<file path="src/rtl/z_core_icache_pkg.sv">
// Shared definitions for the instruction-cache fetch controller.
// Holds the controller state encoding and the byte-in-word offset width.
package z_core_icache_pkg;

  localparam int unsigned WORD_OFF_W = 2;
  localparam int unsigned STATE_W    = 3;

  typedef enum logic [STATE_W-1:0] {
    S_IDLE  = 3'd0,
    S_REQ   = 3'd1,
    S_WAIT  = 3'd2,
    S_FILL  = 3'd3,
    S_DRAIN = 3'd4
  } state_t;

endpackage

</file>
<file path="src/rtl/z_core_icache_ctrl_if.sv">
// Fetch, cache-array and memory-port signals of the icache controller.
// The slave modport is the controller's view; master is the surrounding system.
interface z_core_icache_ctrl_if #(
  parameter int unsigned DATA_WIDTH = 32,
  parameter int unsigned ADDR_WIDTH = 32,
  parameter int unsigned CNT_WIDTH  = 32
);

  logic                  fetch_req;
  logic [ADDR_WIDTH-1:0] fetch_addr;
  logic                  fetch_abort;
  logic                  fetch_valid;
  logic [DATA_WIDTH-1:0] fetch_instr;
  logic                  fetch_err;

  logic [ADDR_WIDTH-1:0] cache_addr;
  logic                  cache_wen;
  logic [DATA_WIDTH-1:0] cache_wdata;
  logic [DATA_WIDTH-1:0] cache_rdata;
  logic                  cache_hit;

  logic                  mem_req;
  logic [ADDR_WIDTH-1:0] mem_addr;
  logic                  mem_gnt;
  logic                  mem_rvalid;
  logic [DATA_WIDTH-1:0] mem_rdata;
  logic                  mem_rerr;

  logic                  busy;
  logic [CNT_WIDTH-1:0]  hit_count;
  logic [CNT_WIDTH-1:0]  miss_count;

  modport slave (
    input  fetch_req, fetch_addr, fetch_abort,
    input  cache_rdata, cache_hit,
    input  mem_gnt, mem_rvalid, mem_rdata, mem_rerr,
    output fetch_valid, fetch_instr, fetch_err,
    output cache_addr, cache_wen, cache_wdata,
    output mem_req, mem_addr,
    output busy, hit_count, miss_count
  );

  modport master (
    output fetch_req, fetch_addr, fetch_abort,
    output cache_rdata, cache_hit,
    output mem_gnt, mem_rvalid, mem_rdata, mem_rerr,
    input  fetch_valid, fetch_instr, fetch_err,
    input  cache_addr, cache_wen, cache_wdata,
    input  mem_req, mem_addr,
    input  busy, hit_count, miss_count
  );

endinterface

</file>
<file path="src/rtl/z_core_sat_counter.sv">
// Event counter that increments by one and holds at all-ones.
// Clear is synchronous and active-low.
module z_core_sat_counter #(
  parameter int unsigned CNT_WIDTH = 32
) (
  input  logic                 clk,
  input  logic                 i_clr_n,
  input  logic                 i_inc,
  output logic [CNT_WIDTH-1:0] o_count
);

  logic [CNT_WIDTH-1:0] r_count;

  always_ff @(posedge clk) begin
    if (!i_clr_n) begin
      r_count <= '0;
    end else if (i_inc && (r_count != '1)) begin
      r_count <= r_count + CNT_WIDTH'(1);
    end
  end

  assign o_count = r_count;

endmodule

</file>
<file path="src/rtl/z_core_icache_ctrl.sv">
// Fetch-side controller for a direct-mapped instruction cache: zero-latency
// hits, single-word refill on miss, fetch abort, bus errors and hit/miss counters.
module z_core_icache_ctrl
  import z_core_icache_pkg::*;
#(
  parameter int unsigned DATA_WIDTH = 32,
  parameter int unsigned ADDR_WIDTH = 32,
  parameter int unsigned CNT_WIDTH  = 32
) (
  input  logic                 clk,
  input  logic                 rstn,
  z_core_icache_ctrl_if.slave  bus
);

  state_t                r_state;
  logic [ADDR_WIDTH-1:0] r_addr;
  logic [DATA_WIDTH-1:0] r_data;

  logic                  w_idle;
  logic                  w_hit;
  logic                  w_miss;
  logic                  w_rsp_err;
  logic                  w_late_fill;
  logic                  w_fill;
  logic                  w_fetch_valid;
  logic [DATA_WIDTH-1:0] w_fetch_instr;
  logic                  w_cache_wen;
  logic [DATA_WIDTH-1:0] w_cache_wdata;
  logic [ADDR_WIDTH-1:0] w_cache_addr;
  logic                  w_mem_req;
  logic [ADDR_WIDTH-1:0] w_mem_addr;
  logic [CNT_WIDTH-1:0]  w_hit_count;
  logic [CNT_WIDTH-1:0]  w_miss_count;

  always_ff @(posedge clk) begin
    if (!rstn) begin
      r_state <= S_IDLE;
      r_addr  <= '0;
      r_data  <= '0;
    end else begin
      case (r_state)
        S_IDLE: begin
          if (w_miss) begin
            r_addr  <= bus.fetch_addr;
            r_state <= S_REQ;
          end
        end
        S_REQ: begin
          if (bus.mem_gnt) begin
            r_state <= bus.fetch_abort ? S_DRAIN : S_WAIT;
          end else if (bus.fetch_abort) begin
            r_state <= S_IDLE;
          end
        end
        S_WAIT: begin
          // An abort coinciding with the response still fills, but skips FILL.
          if (bus.mem_rvalid) begin
            if (!bus.fetch_abort && !bus.mem_rerr) begin
              r_data  <= bus.mem_rdata;
              r_state <= S_FILL;
            end else begin
              r_state <= S_IDLE;
            end
          end else if (bus.fetch_abort) begin
            r_state <= S_DRAIN;
          end
        end
        S_FILL:  r_state <= S_IDLE;
        S_DRAIN: begin
          if (bus.mem_rvalid) begin
            r_state <= S_IDLE;
          end
        end
        default: r_state <= S_IDLE;
      endcase
    end
  end

  // Same-cycle responses (hit, bus error, late fill) are decoded from state and inputs.
  always_comb begin
    w_idle        = (r_state == S_IDLE);
    w_fill        = (r_state == S_FILL);
    w_hit         = w_idle && bus.fetch_req && bus.cache_hit && !bus.fetch_abort;
    w_miss        = w_idle && bus.fetch_req && !bus.cache_hit && !bus.fetch_abort;
    w_rsp_err     = (r_state == S_WAIT) && bus.mem_rvalid && bus.mem_rerr && !bus.fetch_abort;
    w_late_fill   = (((r_state == S_WAIT) && bus.fetch_abort) || (r_state == S_DRAIN))
                    && bus.mem_rvalid && !bus.mem_rerr;
    w_fetch_valid = w_hit || w_rsp_err || w_fill;
    w_fetch_instr = w_hit ? bus.cache_rdata : (w_fill ? r_data : '0);
    w_cache_wen   = w_fill || w_late_fill;
    w_cache_wdata = w_fill ? r_data : (w_late_fill ? bus.mem_rdata : '0);
    w_cache_addr  = w_idle ? bus.fetch_addr : r_addr;
    w_mem_req     = (r_state == S_REQ);
    w_mem_addr    = w_mem_req ? {r_addr[ADDR_WIDTH-1:WORD_OFF_W], {WORD_OFF_W{1'b0}}} : '0;
  end

  z_core_sat_counter #(.CNT_WIDTH(CNT_WIDTH)) u_hit_cnt (
    .clk     (clk),
    .i_clr_n (rstn),
    .i_inc   (w_hit),
    .o_count (w_hit_count)
  );

  z_core_sat_counter #(.CNT_WIDTH(CNT_WIDTH)) u_miss_cnt (
    .clk     (clk),
    .i_clr_n (rstn),
    .i_inc   (w_miss),
    .o_count (w_miss_count)
  );

  assign bus.fetch_valid = w_fetch_valid;
  assign bus.fetch_instr = w_fetch_instr;
  assign bus.fetch_err   = w_rsp_err;
  assign bus.cache_addr  = w_cache_addr;
  assign bus.cache_wen   = w_cache_wen;
  assign bus.cache_wdata = w_cache_wdata;
  assign bus.mem_req     = w_mem_req;
  assign bus.mem_addr    = w_mem_addr;
  assign bus.busy        = !w_idle;
  assign bus.hit_count   = w_hit_count;
  assign bus.miss_count  = w_miss_count;

endmodule

</file>
<file path="src/flat_wrapper.sv">
// flat-port wrapper written by rule: the top's interface ports become plain ports
module z_core_icache_ctrl_flat import z_core_icache_pkg::*;
#(
  parameter int unsigned DATA_WIDTH = 32,
  parameter int unsigned ADDR_WIDTH = 32,
  parameter int unsigned CNT_WIDTH  = 32
)
  (clk, rstn, bus_fetch_req, bus_fetch_addr, bus_fetch_abort, bus_cache_rdata, bus_cache_hit, bus_mem_gnt, bus_mem_rvalid, bus_mem_rdata, bus_mem_rerr, bus_fetch_valid, bus_fetch_instr, bus_fetch_err, bus_cache_addr, bus_cache_wen, bus_cache_wdata, bus_mem_req, bus_mem_addr, bus_busy, bus_hit_count, bus_miss_count);
  z_core_icache_ctrl_if #(.DATA_WIDTH(DATA_WIDTH), .ADDR_WIDTH(ADDR_WIDTH), .CNT_WIDTH(CNT_WIDTH)) bus_i ();
  input  logic clk;
  input  logic rstn;
  input wire logic [$bits(bus_i.fetch_req)-1:0] bus_fetch_req;
  input wire logic [$bits(bus_i.fetch_addr)-1:0] bus_fetch_addr;
  input wire logic [$bits(bus_i.fetch_abort)-1:0] bus_fetch_abort;
  input wire logic [$bits(bus_i.cache_rdata)-1:0] bus_cache_rdata;
  input wire logic [$bits(bus_i.cache_hit)-1:0] bus_cache_hit;
  input wire logic [$bits(bus_i.mem_gnt)-1:0] bus_mem_gnt;
  input wire logic [$bits(bus_i.mem_rvalid)-1:0] bus_mem_rvalid;
  input wire logic [$bits(bus_i.mem_rdata)-1:0] bus_mem_rdata;
  input wire logic [$bits(bus_i.mem_rerr)-1:0] bus_mem_rerr;
  output wire logic [$bits(bus_i.fetch_valid)-1:0] bus_fetch_valid;
  output wire logic [$bits(bus_i.fetch_instr)-1:0] bus_fetch_instr;
  output wire logic [$bits(bus_i.fetch_err)-1:0] bus_fetch_err;
  output wire logic [$bits(bus_i.cache_addr)-1:0] bus_cache_addr;
  output wire logic [$bits(bus_i.cache_wen)-1:0] bus_cache_wen;
  output wire logic [$bits(bus_i.cache_wdata)-1:0] bus_cache_wdata;
  output wire logic [$bits(bus_i.mem_req)-1:0] bus_mem_req;
  output wire logic [$bits(bus_i.mem_addr)-1:0] bus_mem_addr;
  output wire logic [$bits(bus_i.busy)-1:0] bus_busy;
  output wire logic [$bits(bus_i.hit_count)-1:0] bus_hit_count;
  output wire logic [$bits(bus_i.miss_count)-1:0] bus_miss_count;
  assign bus_i.fetch_req = bus_fetch_req;
  assign bus_i.fetch_addr = bus_fetch_addr;
  assign bus_i.fetch_abort = bus_fetch_abort;
  assign bus_i.cache_rdata = bus_cache_rdata;
  assign bus_i.cache_hit = bus_cache_hit;
  assign bus_i.mem_gnt = bus_mem_gnt;
  assign bus_i.mem_rvalid = bus_mem_rvalid;
  assign bus_i.mem_rdata = bus_mem_rdata;
  assign bus_i.mem_rerr = bus_mem_rerr;
  assign bus_fetch_valid = bus_i.fetch_valid;
  assign bus_fetch_instr = bus_i.fetch_instr;
  assign bus_fetch_err = bus_i.fetch_err;
  assign bus_cache_addr = bus_i.cache_addr;
  assign bus_cache_wen = bus_i.cache_wen;
  assign bus_cache_wdata = bus_i.cache_wdata;
  assign bus_mem_req = bus_i.mem_req;
  assign bus_mem_addr = bus_i.mem_addr;
  assign bus_busy = bus_i.busy;
  assign bus_hit_count = bus_i.hit_count;
  assign bus_miss_count = bus_i.miss_count;
  z_core_icache_ctrl #(.DATA_WIDTH(DATA_WIDTH), .ADDR_WIDTH(ADDR_WIDTH), .CNT_WIDTH(CNT_WIDTH)) u_core (.clk(clk), .rstn(rstn), .bus(bus_i));
endmodule
</file>
<file path="config.mk">
export PLATFORM = asap7
export DESIGN_NAME = z_core_icache_ctrl_flat
export DESIGN_NICKNAME = d
export VERILOG_FILES = /design/src/rtl/z_core_icache_pkg.sv /design/src/rtl/z_core_icache_ctrl_if.sv /design/src/rtl/z_core_sat_counter.sv /design/src/rtl/z_core_icache_ctrl.sv /design/src/flat_wrapper.sv
export SDC_FILE = /design/constraint.sdc
export NUM_CORES = 1
export LEC_CHECK = 0
export BUFFER_PORTS_ARGS = -buffer_cell BUFx2_ASAP7_75t_R
export CAP_MARGIN = 0
export CORE_ASPECT_RATIO = 0.8
export CORE_MARGIN = 3
export CORE_UTILIZATION = 52
export CORNER = TC
export CTS_BUF_LIST = BUFx16f_ASAP7_75t_R
export CTS_CLUSTER_DIAMETER = 10
export DETAILED_ROUTE_END_ITERATION = 16
export PLACE_DENSITY = 0.89
export SYNTH_ARGS = -nofsm -noshare
export SYNTH_HDL_FRONTEND = slang
export SYNTH_SLANG_ARGS = --single-unit
export TNS_END_PERCENT = 20
</file>
<file path="constraint.sdc">
# times in ps, capacitances in fF
create_clock -name clk -period 400 [get_ports clk]
set_clock_uncertainty 10 [all_clocks]
set_input_delay 60 -clock clk [delete_from_list [all_inputs] [get_ports clk]]
set_output_delay 60 -clock clk [all_outputs]
set_load 0.5 [all_outputs]
</file>
---- Yosys cells after proc, flatten, opt, wreduce, memory -nomap -nowiden ----
Index checks and enable logic that the tools add are counted.
storage, ports and cells
  register bits ........................... 131
  logic and storage cells ................. 58
cells by class
  $add $sub $neg .......................... 2
  eq/ne operators ......................... 10
  muxes and demuxes ....................... 15
  reduce and logical (&&, ||, !) cells .... 26
operators by type and width
  kind                                                             count
  32-bit two-way mux                                               6
  32-bit by 1-bit adder with 32-bit output, second input constant  2
  32-bit inequality test, second input constant                    2
  3-bit two-way mux                                                7
  1-bit logical AND                                                14
  3-bit case mux with 4 select lines                               1
  3-bit by 2-bit == test with 1-bit output, second input constant  2
  3-bit inequality test, second input constant                     2
  1-bit zero test                                                  4
  1-bit logical OR                                                 4
  2-bit inequality test, second input constant                     2
  4-bit AND reduction                                              1
  3-bit by 1-bit == test with 1-bit output, second input constant  1
  3-bit == test, second input constant                             1
  3-bit zero test                                                  1
  3-bit AND reduction                                              1
  2-bit two-way mux                                                1
  2-bit AND reduction                                              1

---- Longest topological paths before layout ----
  depth in word-level cells ............... 7
  depth in mapped cells ................... 8

---- Cells and area by module ----
From an unflattened synthesis, not the netlist that was laid out.
unflattened totals
  cells, all modules ...................... 916
  area, all modules ....................... 112.281 um^2
by module, submodules not included
  module              instances  cells each  area an instance (um^2)
  z_core_icache_ctrl  1          480         57.664
  z_core_sat_counter  2          218         27.308

---- Least setup slack after synthesis ----
OpenSTA, ideal clock, no wires.
  path type ............................... register to register
  from .................................... register u_core.u_miss_cnt.r_count[2] (netlist: u_core.u_miss_cnt.o_count[2])
  to ...................................... register u_core.u_miss_cnt.r_count[11] (netlist: u_core.u_miss_cnt.o_count[11])
  library setup time ...................... 20.2 ps
  data arrival time ....................... 306.3 ps
  data required time ...................... 369.8 ps
  setup slack ............................. 63.5 ps
  stages on the path, launching flop included .. 8
  buffers on the path ..................... 2
  clock period less this slack ............ 336.5 ps
  path through ............................ DFFHQNx1 -> OR5x2 -> OR4x1 -> BUFx6f -> OA31x2 -> BUFx4f -> NAND2x1 -> AND3x2
between the ends
  cells in the longest elaborated chain, start to end .. 2
  elaborated cells on any way between the ends .. 3
  those cells by class .................... 1 x add/sub; 1 x eq/ne; 1 x reduce/logical
RTL lines
  element                                                                           RTL line                  text
  from (decl)                                                                       z_core_sat_counter.sv:12  logic [CNT_WIDTH-1:0] r_count;
  from (signal assigned)                                                            z_core_sat_counter.sv:18  r_count <= r_count + CNT_WIDTH'(1);
  branches (longest 2 deep; another with 32-bit by 1-bit adder with 32-bit output)  n/a
Parallel ways; which one is timed is not known.
A chain may end at the register's enable or synchronous reset.

---- Worst setup path after layout ----
  from .................................... register u_core.r_state[0]
  to ...................................... output port bus_cache_addr[20]
between the ends
  cells in the longest elaborated chain, start to end .. 2
RTL lines
  element                 RTL line                  text
  from (decl)             z_core_icache_ctrl.sv:15  state_t r_state;
  from (signal assigned)  z_core_icache_ctrl.sv:50  r_state <= bus.fetch_abort ? S_DRAIN : S_WAIT;
  3-bit zero test         z_core_icache_ctrl.sv:81  w_idle = (r_state == S_IDLE);
  32-bit two-way mux      z_core_icache_ctrl.sv:92  w_cache_addr = w_idle ? bus.fetch_addr : r_addr;
  to (decl)               flat_wrapper.sv:24        output wire logic [$bits(bus_i.cache_addr)-1:0] bus_cache_addr;
No other way between the ends.

==> run summary <==
outcome = finished with violations
violated checks = setup timing
switching power total = 0.000240 W
Worst Tran Pin Value = 169 ps
Yosys cell types = 33
initial core utilization = 54.3%
Leak = 140 nW
largest net degree at the start of global routing = 68
WL per Instance = 2.71 um
drt first pass iters = 4
P_int = 0.000788 W
Core ar. = 200 um2
CP Capture Type = primary output
Die Y-Extent = 18.9 um
cell taking the most area after synthesis = DFFHQNx1
row cnt = 46
Ant. Diodes = 0
DRC Markers = 0
total track usage = 9.40%
antenna-violating nets left = 0
Crit-path slowest cell = DFFHQNx1
Vias/cell = 7.58
switching portion of total power = 23.4%
via count = 9662
critical path cell sequence = AND3x1 -> INVx2 -> BUFx6f -> NAND2x1 -> OA21x2 -> BUFx2
share of the synthesized area in the top cell type = 35.2%
Worst Slack Setup Final = -7.24 ps
Yosys warning total = 1
slowest stage delay, CP = 67 ps
Max-Cap Viols = 0
Clock Pin Slew Worst Setup and Hold Paths = 12 ps
fraction of layout cells with a size suffix above 1 = 44.0%
worst-case clock buffer depth = 2
# clock sinks = 131
Crit Path Max Fanout = 65
Fmax = 2.46 GHz
RePlAce Congestion = 0.551
clock power share = 50.1%
Routed WL = 3460 um
worst-skew pair later-pin latency = 61 ps
sequential share of power = 39.8%
GRT overflow = 0
worst hold path class = primary input to flip-flop
crit-path leading delay family = simple AND/OR/NAND/NOR gates
final worst-path cycle share = 102%
Max H-tree Level = 4
vias in the first global route = 8575
total power = 0.00103 W
die area = 419 um2
Combinational Power Share = 10.2%
Fillers = 1049
Primary FF master, synth = DFFHQNx1
synthesized netlist cell count = 896
I/O Buffers = 298
Slew Limit Fails = 0
worst path required time = 330 ps
top post-synthesis cells by count = DFFHQNx1, NAND2x1, AO21x1, OA211x2, INVx1
Post-synth ARST share = 0%
IO Pins = 301
Slew HR = 47.3%
Seq/Total Area, Yosys = 35.2%
Die W = 22.1 um
CP arrival = 337 ps
final hold slack = 24.2 ps
top-count cell post-synth = DFFHQNx1
layout overhead on the synthesized area = 26.7%
Synth area leaders = DFFHQNx1, OA211x2, NAND2x1, AO21x1, NOR2x1
syn avg cell area = 0.121 um2
P per Cell Area = 7480 nW/um2
final net count = 1275
cell area after synthesis = 108 um2
post-DP HPWL = 2720 um
Worst Setup Path Type = flip-flop to primary output
Worst setup SP type = flip-flop
number of synthesized register bits = 131
global-route wire length before repair = 5020 um
initial DRC count = 337
WP buf/inv = 3
final hold vios = 0
Peak VDD IR = 4240 uV
Tmin final = 407 ps
Root Buffer = BUFx16f
total CTS buffers = 17
CTS tree = done
setup violators final = 14
## worst register-to-register path, stage by stage (launching register included)
cell      delay, ps
DFFHQNx1         66
OR4x1            46
OR5x1            68
OA31x2           68
NAND2x1          44
OA211x2          34
## final cells by class
type / instances / area [um2] / share of cell area [%]
tie cells: 2 / 0.0875 / 0.0637
clock inverters: 12 / 0.744 / 0.541
multi-input cells: 612 / 61.5 / 44.7
well taps: 92 / 2.68 / 1.95
repair buffers: 323 / 24.4 / 17.8
flip-flops and latches: 131 / 38.2 / 27.8
inverters: 84 / 3.70 / 2.70
clock buffers: 19 / 6.09 / 4.44
## worst paths after layout
path / start / to / slack, ps / cells after the start
worst max register to register: u_core.u_miss_cnt.o_count[24]$_SDFFE_PN0P_ / u_core.u_miss_cnt.o_count[18]$_SDFFE_PN0P_ / 49 / 5
worst max-delay path: u_core.r_state[0]$_SDFFE_PN0P_ / bus_cache_addr[20] / -7 / 6
worst min-delay path: bus_fetch_addr[14] / u_core.r_addr[14]$_SDFFE_PN0P_ / 24 / 2
worst min register to register: u_core.u_hit_cnt.o_count[19]$_SDFFE_PN0P_ / u_core.u_hit_cnt.o_count[19]$_SDFFE_PN0P_ / 50 / 1
## placed cells by master, fill, tap and decap left out, types with 11 or more instances in the layout
| cell | Yosys | final |
|---|---|---|
| OAI21x1 | 27 | 27 |
| AND3x1 | 24 | 24 |
| OR5x1 | 17 | 17 |
| OA211x2 | 86 | 86 |
| BUFx2 | 61 | 298 |
| OA21x2 | 46 | 46 |
| INVx1 | 84 | 84 |
| DFFHQNx1 | 131 | 131 |
| AO21x1 | 89 | 89 |
| OR2x2 | 14 | 14 |
| OR4x1 | 37 | 37 |
| NAND2x1 | 107 | 104 |
| OR3x1 | 34 | 34 |
| BUFx3 | 3 | 16 |
| BUFx16f | 0 | 19 |
| NOR2x1 | 74 | 74 |
| AOI21x1 | 11 | 11 |
## metal layers
layer / track usage [%] / routed length [um] / up-vias
M2: 20.2 / 1170 / 4986
M4: 6.37 / 620 / 171
M1: - / - / 3700
M3: 16.0 / 1440 / 805
M6: 0 / 0 / 0
M7: 0 / 0 / -
M5: 3.98 / 234 / 0
## stage by stage
step / setup TNS [ps] / instances / instance area (um2) / setup WS, ps / util (%)
after floorplan: 0 / 897 / 109 / 63.5 / -
after global placement: 0 / 1241 / 130 / 56.9 / 65.1
after detailed placement: 0 / 1241 / 130 / 54.2 / 65.1
after CTS: 0 / 1272 / 137 / 5.29 / 68.5
after global routing: -118 / 1275 / 137 / -9.55 / 68.7
final: -61.7 / 1275 / 137 / -7.24 / 68.7
## cells by family after synthesis
family,share of synthesized area [%]
simple gates,29.2
flops,35.2
other cells,0.0403
buf+inv,8.24
compound gates,27.2
xor+xnor,0.148
## registers in the layout, summed over array words and instances, names as in the netlist
signal                     count
u_core.u_miss_cnt.o_count     32
u_core.r_data                 32
u_core.r_addr                 32
u_core.u_hit_cnt.o_count      32
u_core.r_state                 3
## power by group through the flow
| stage | Combinational, W | Sequential [W] | Clock (W) |
|---|---|---|---|
| after floorplan | 0.0000604 | 0.000417 | 0 |
| after global placement | 0.000103 | 0.000418 | 0 |
| after detailed placement | 0.000104 | 0.000418 | 0 |
| after CTS | 0.000104 | 0.000409 | 0.000516 |
| after global routing | 0.000110 | 0.000408 | 0.000531 |
| final | 0.000105 | 0.000409 | 0.000515 |
## timing repair
| item | in CTS | in global routing |
|---|---|---|
| hold endpoints to repair | 0 | 0 |
| endpoints found under the setup margin | 22 | 52 |
| resized for setup | 1 | 5 |
| setup buffers | 0 | 3 |
| hold buffers | 0 | 0 |
Note: power is estimated with default switching activity, not from simulation.
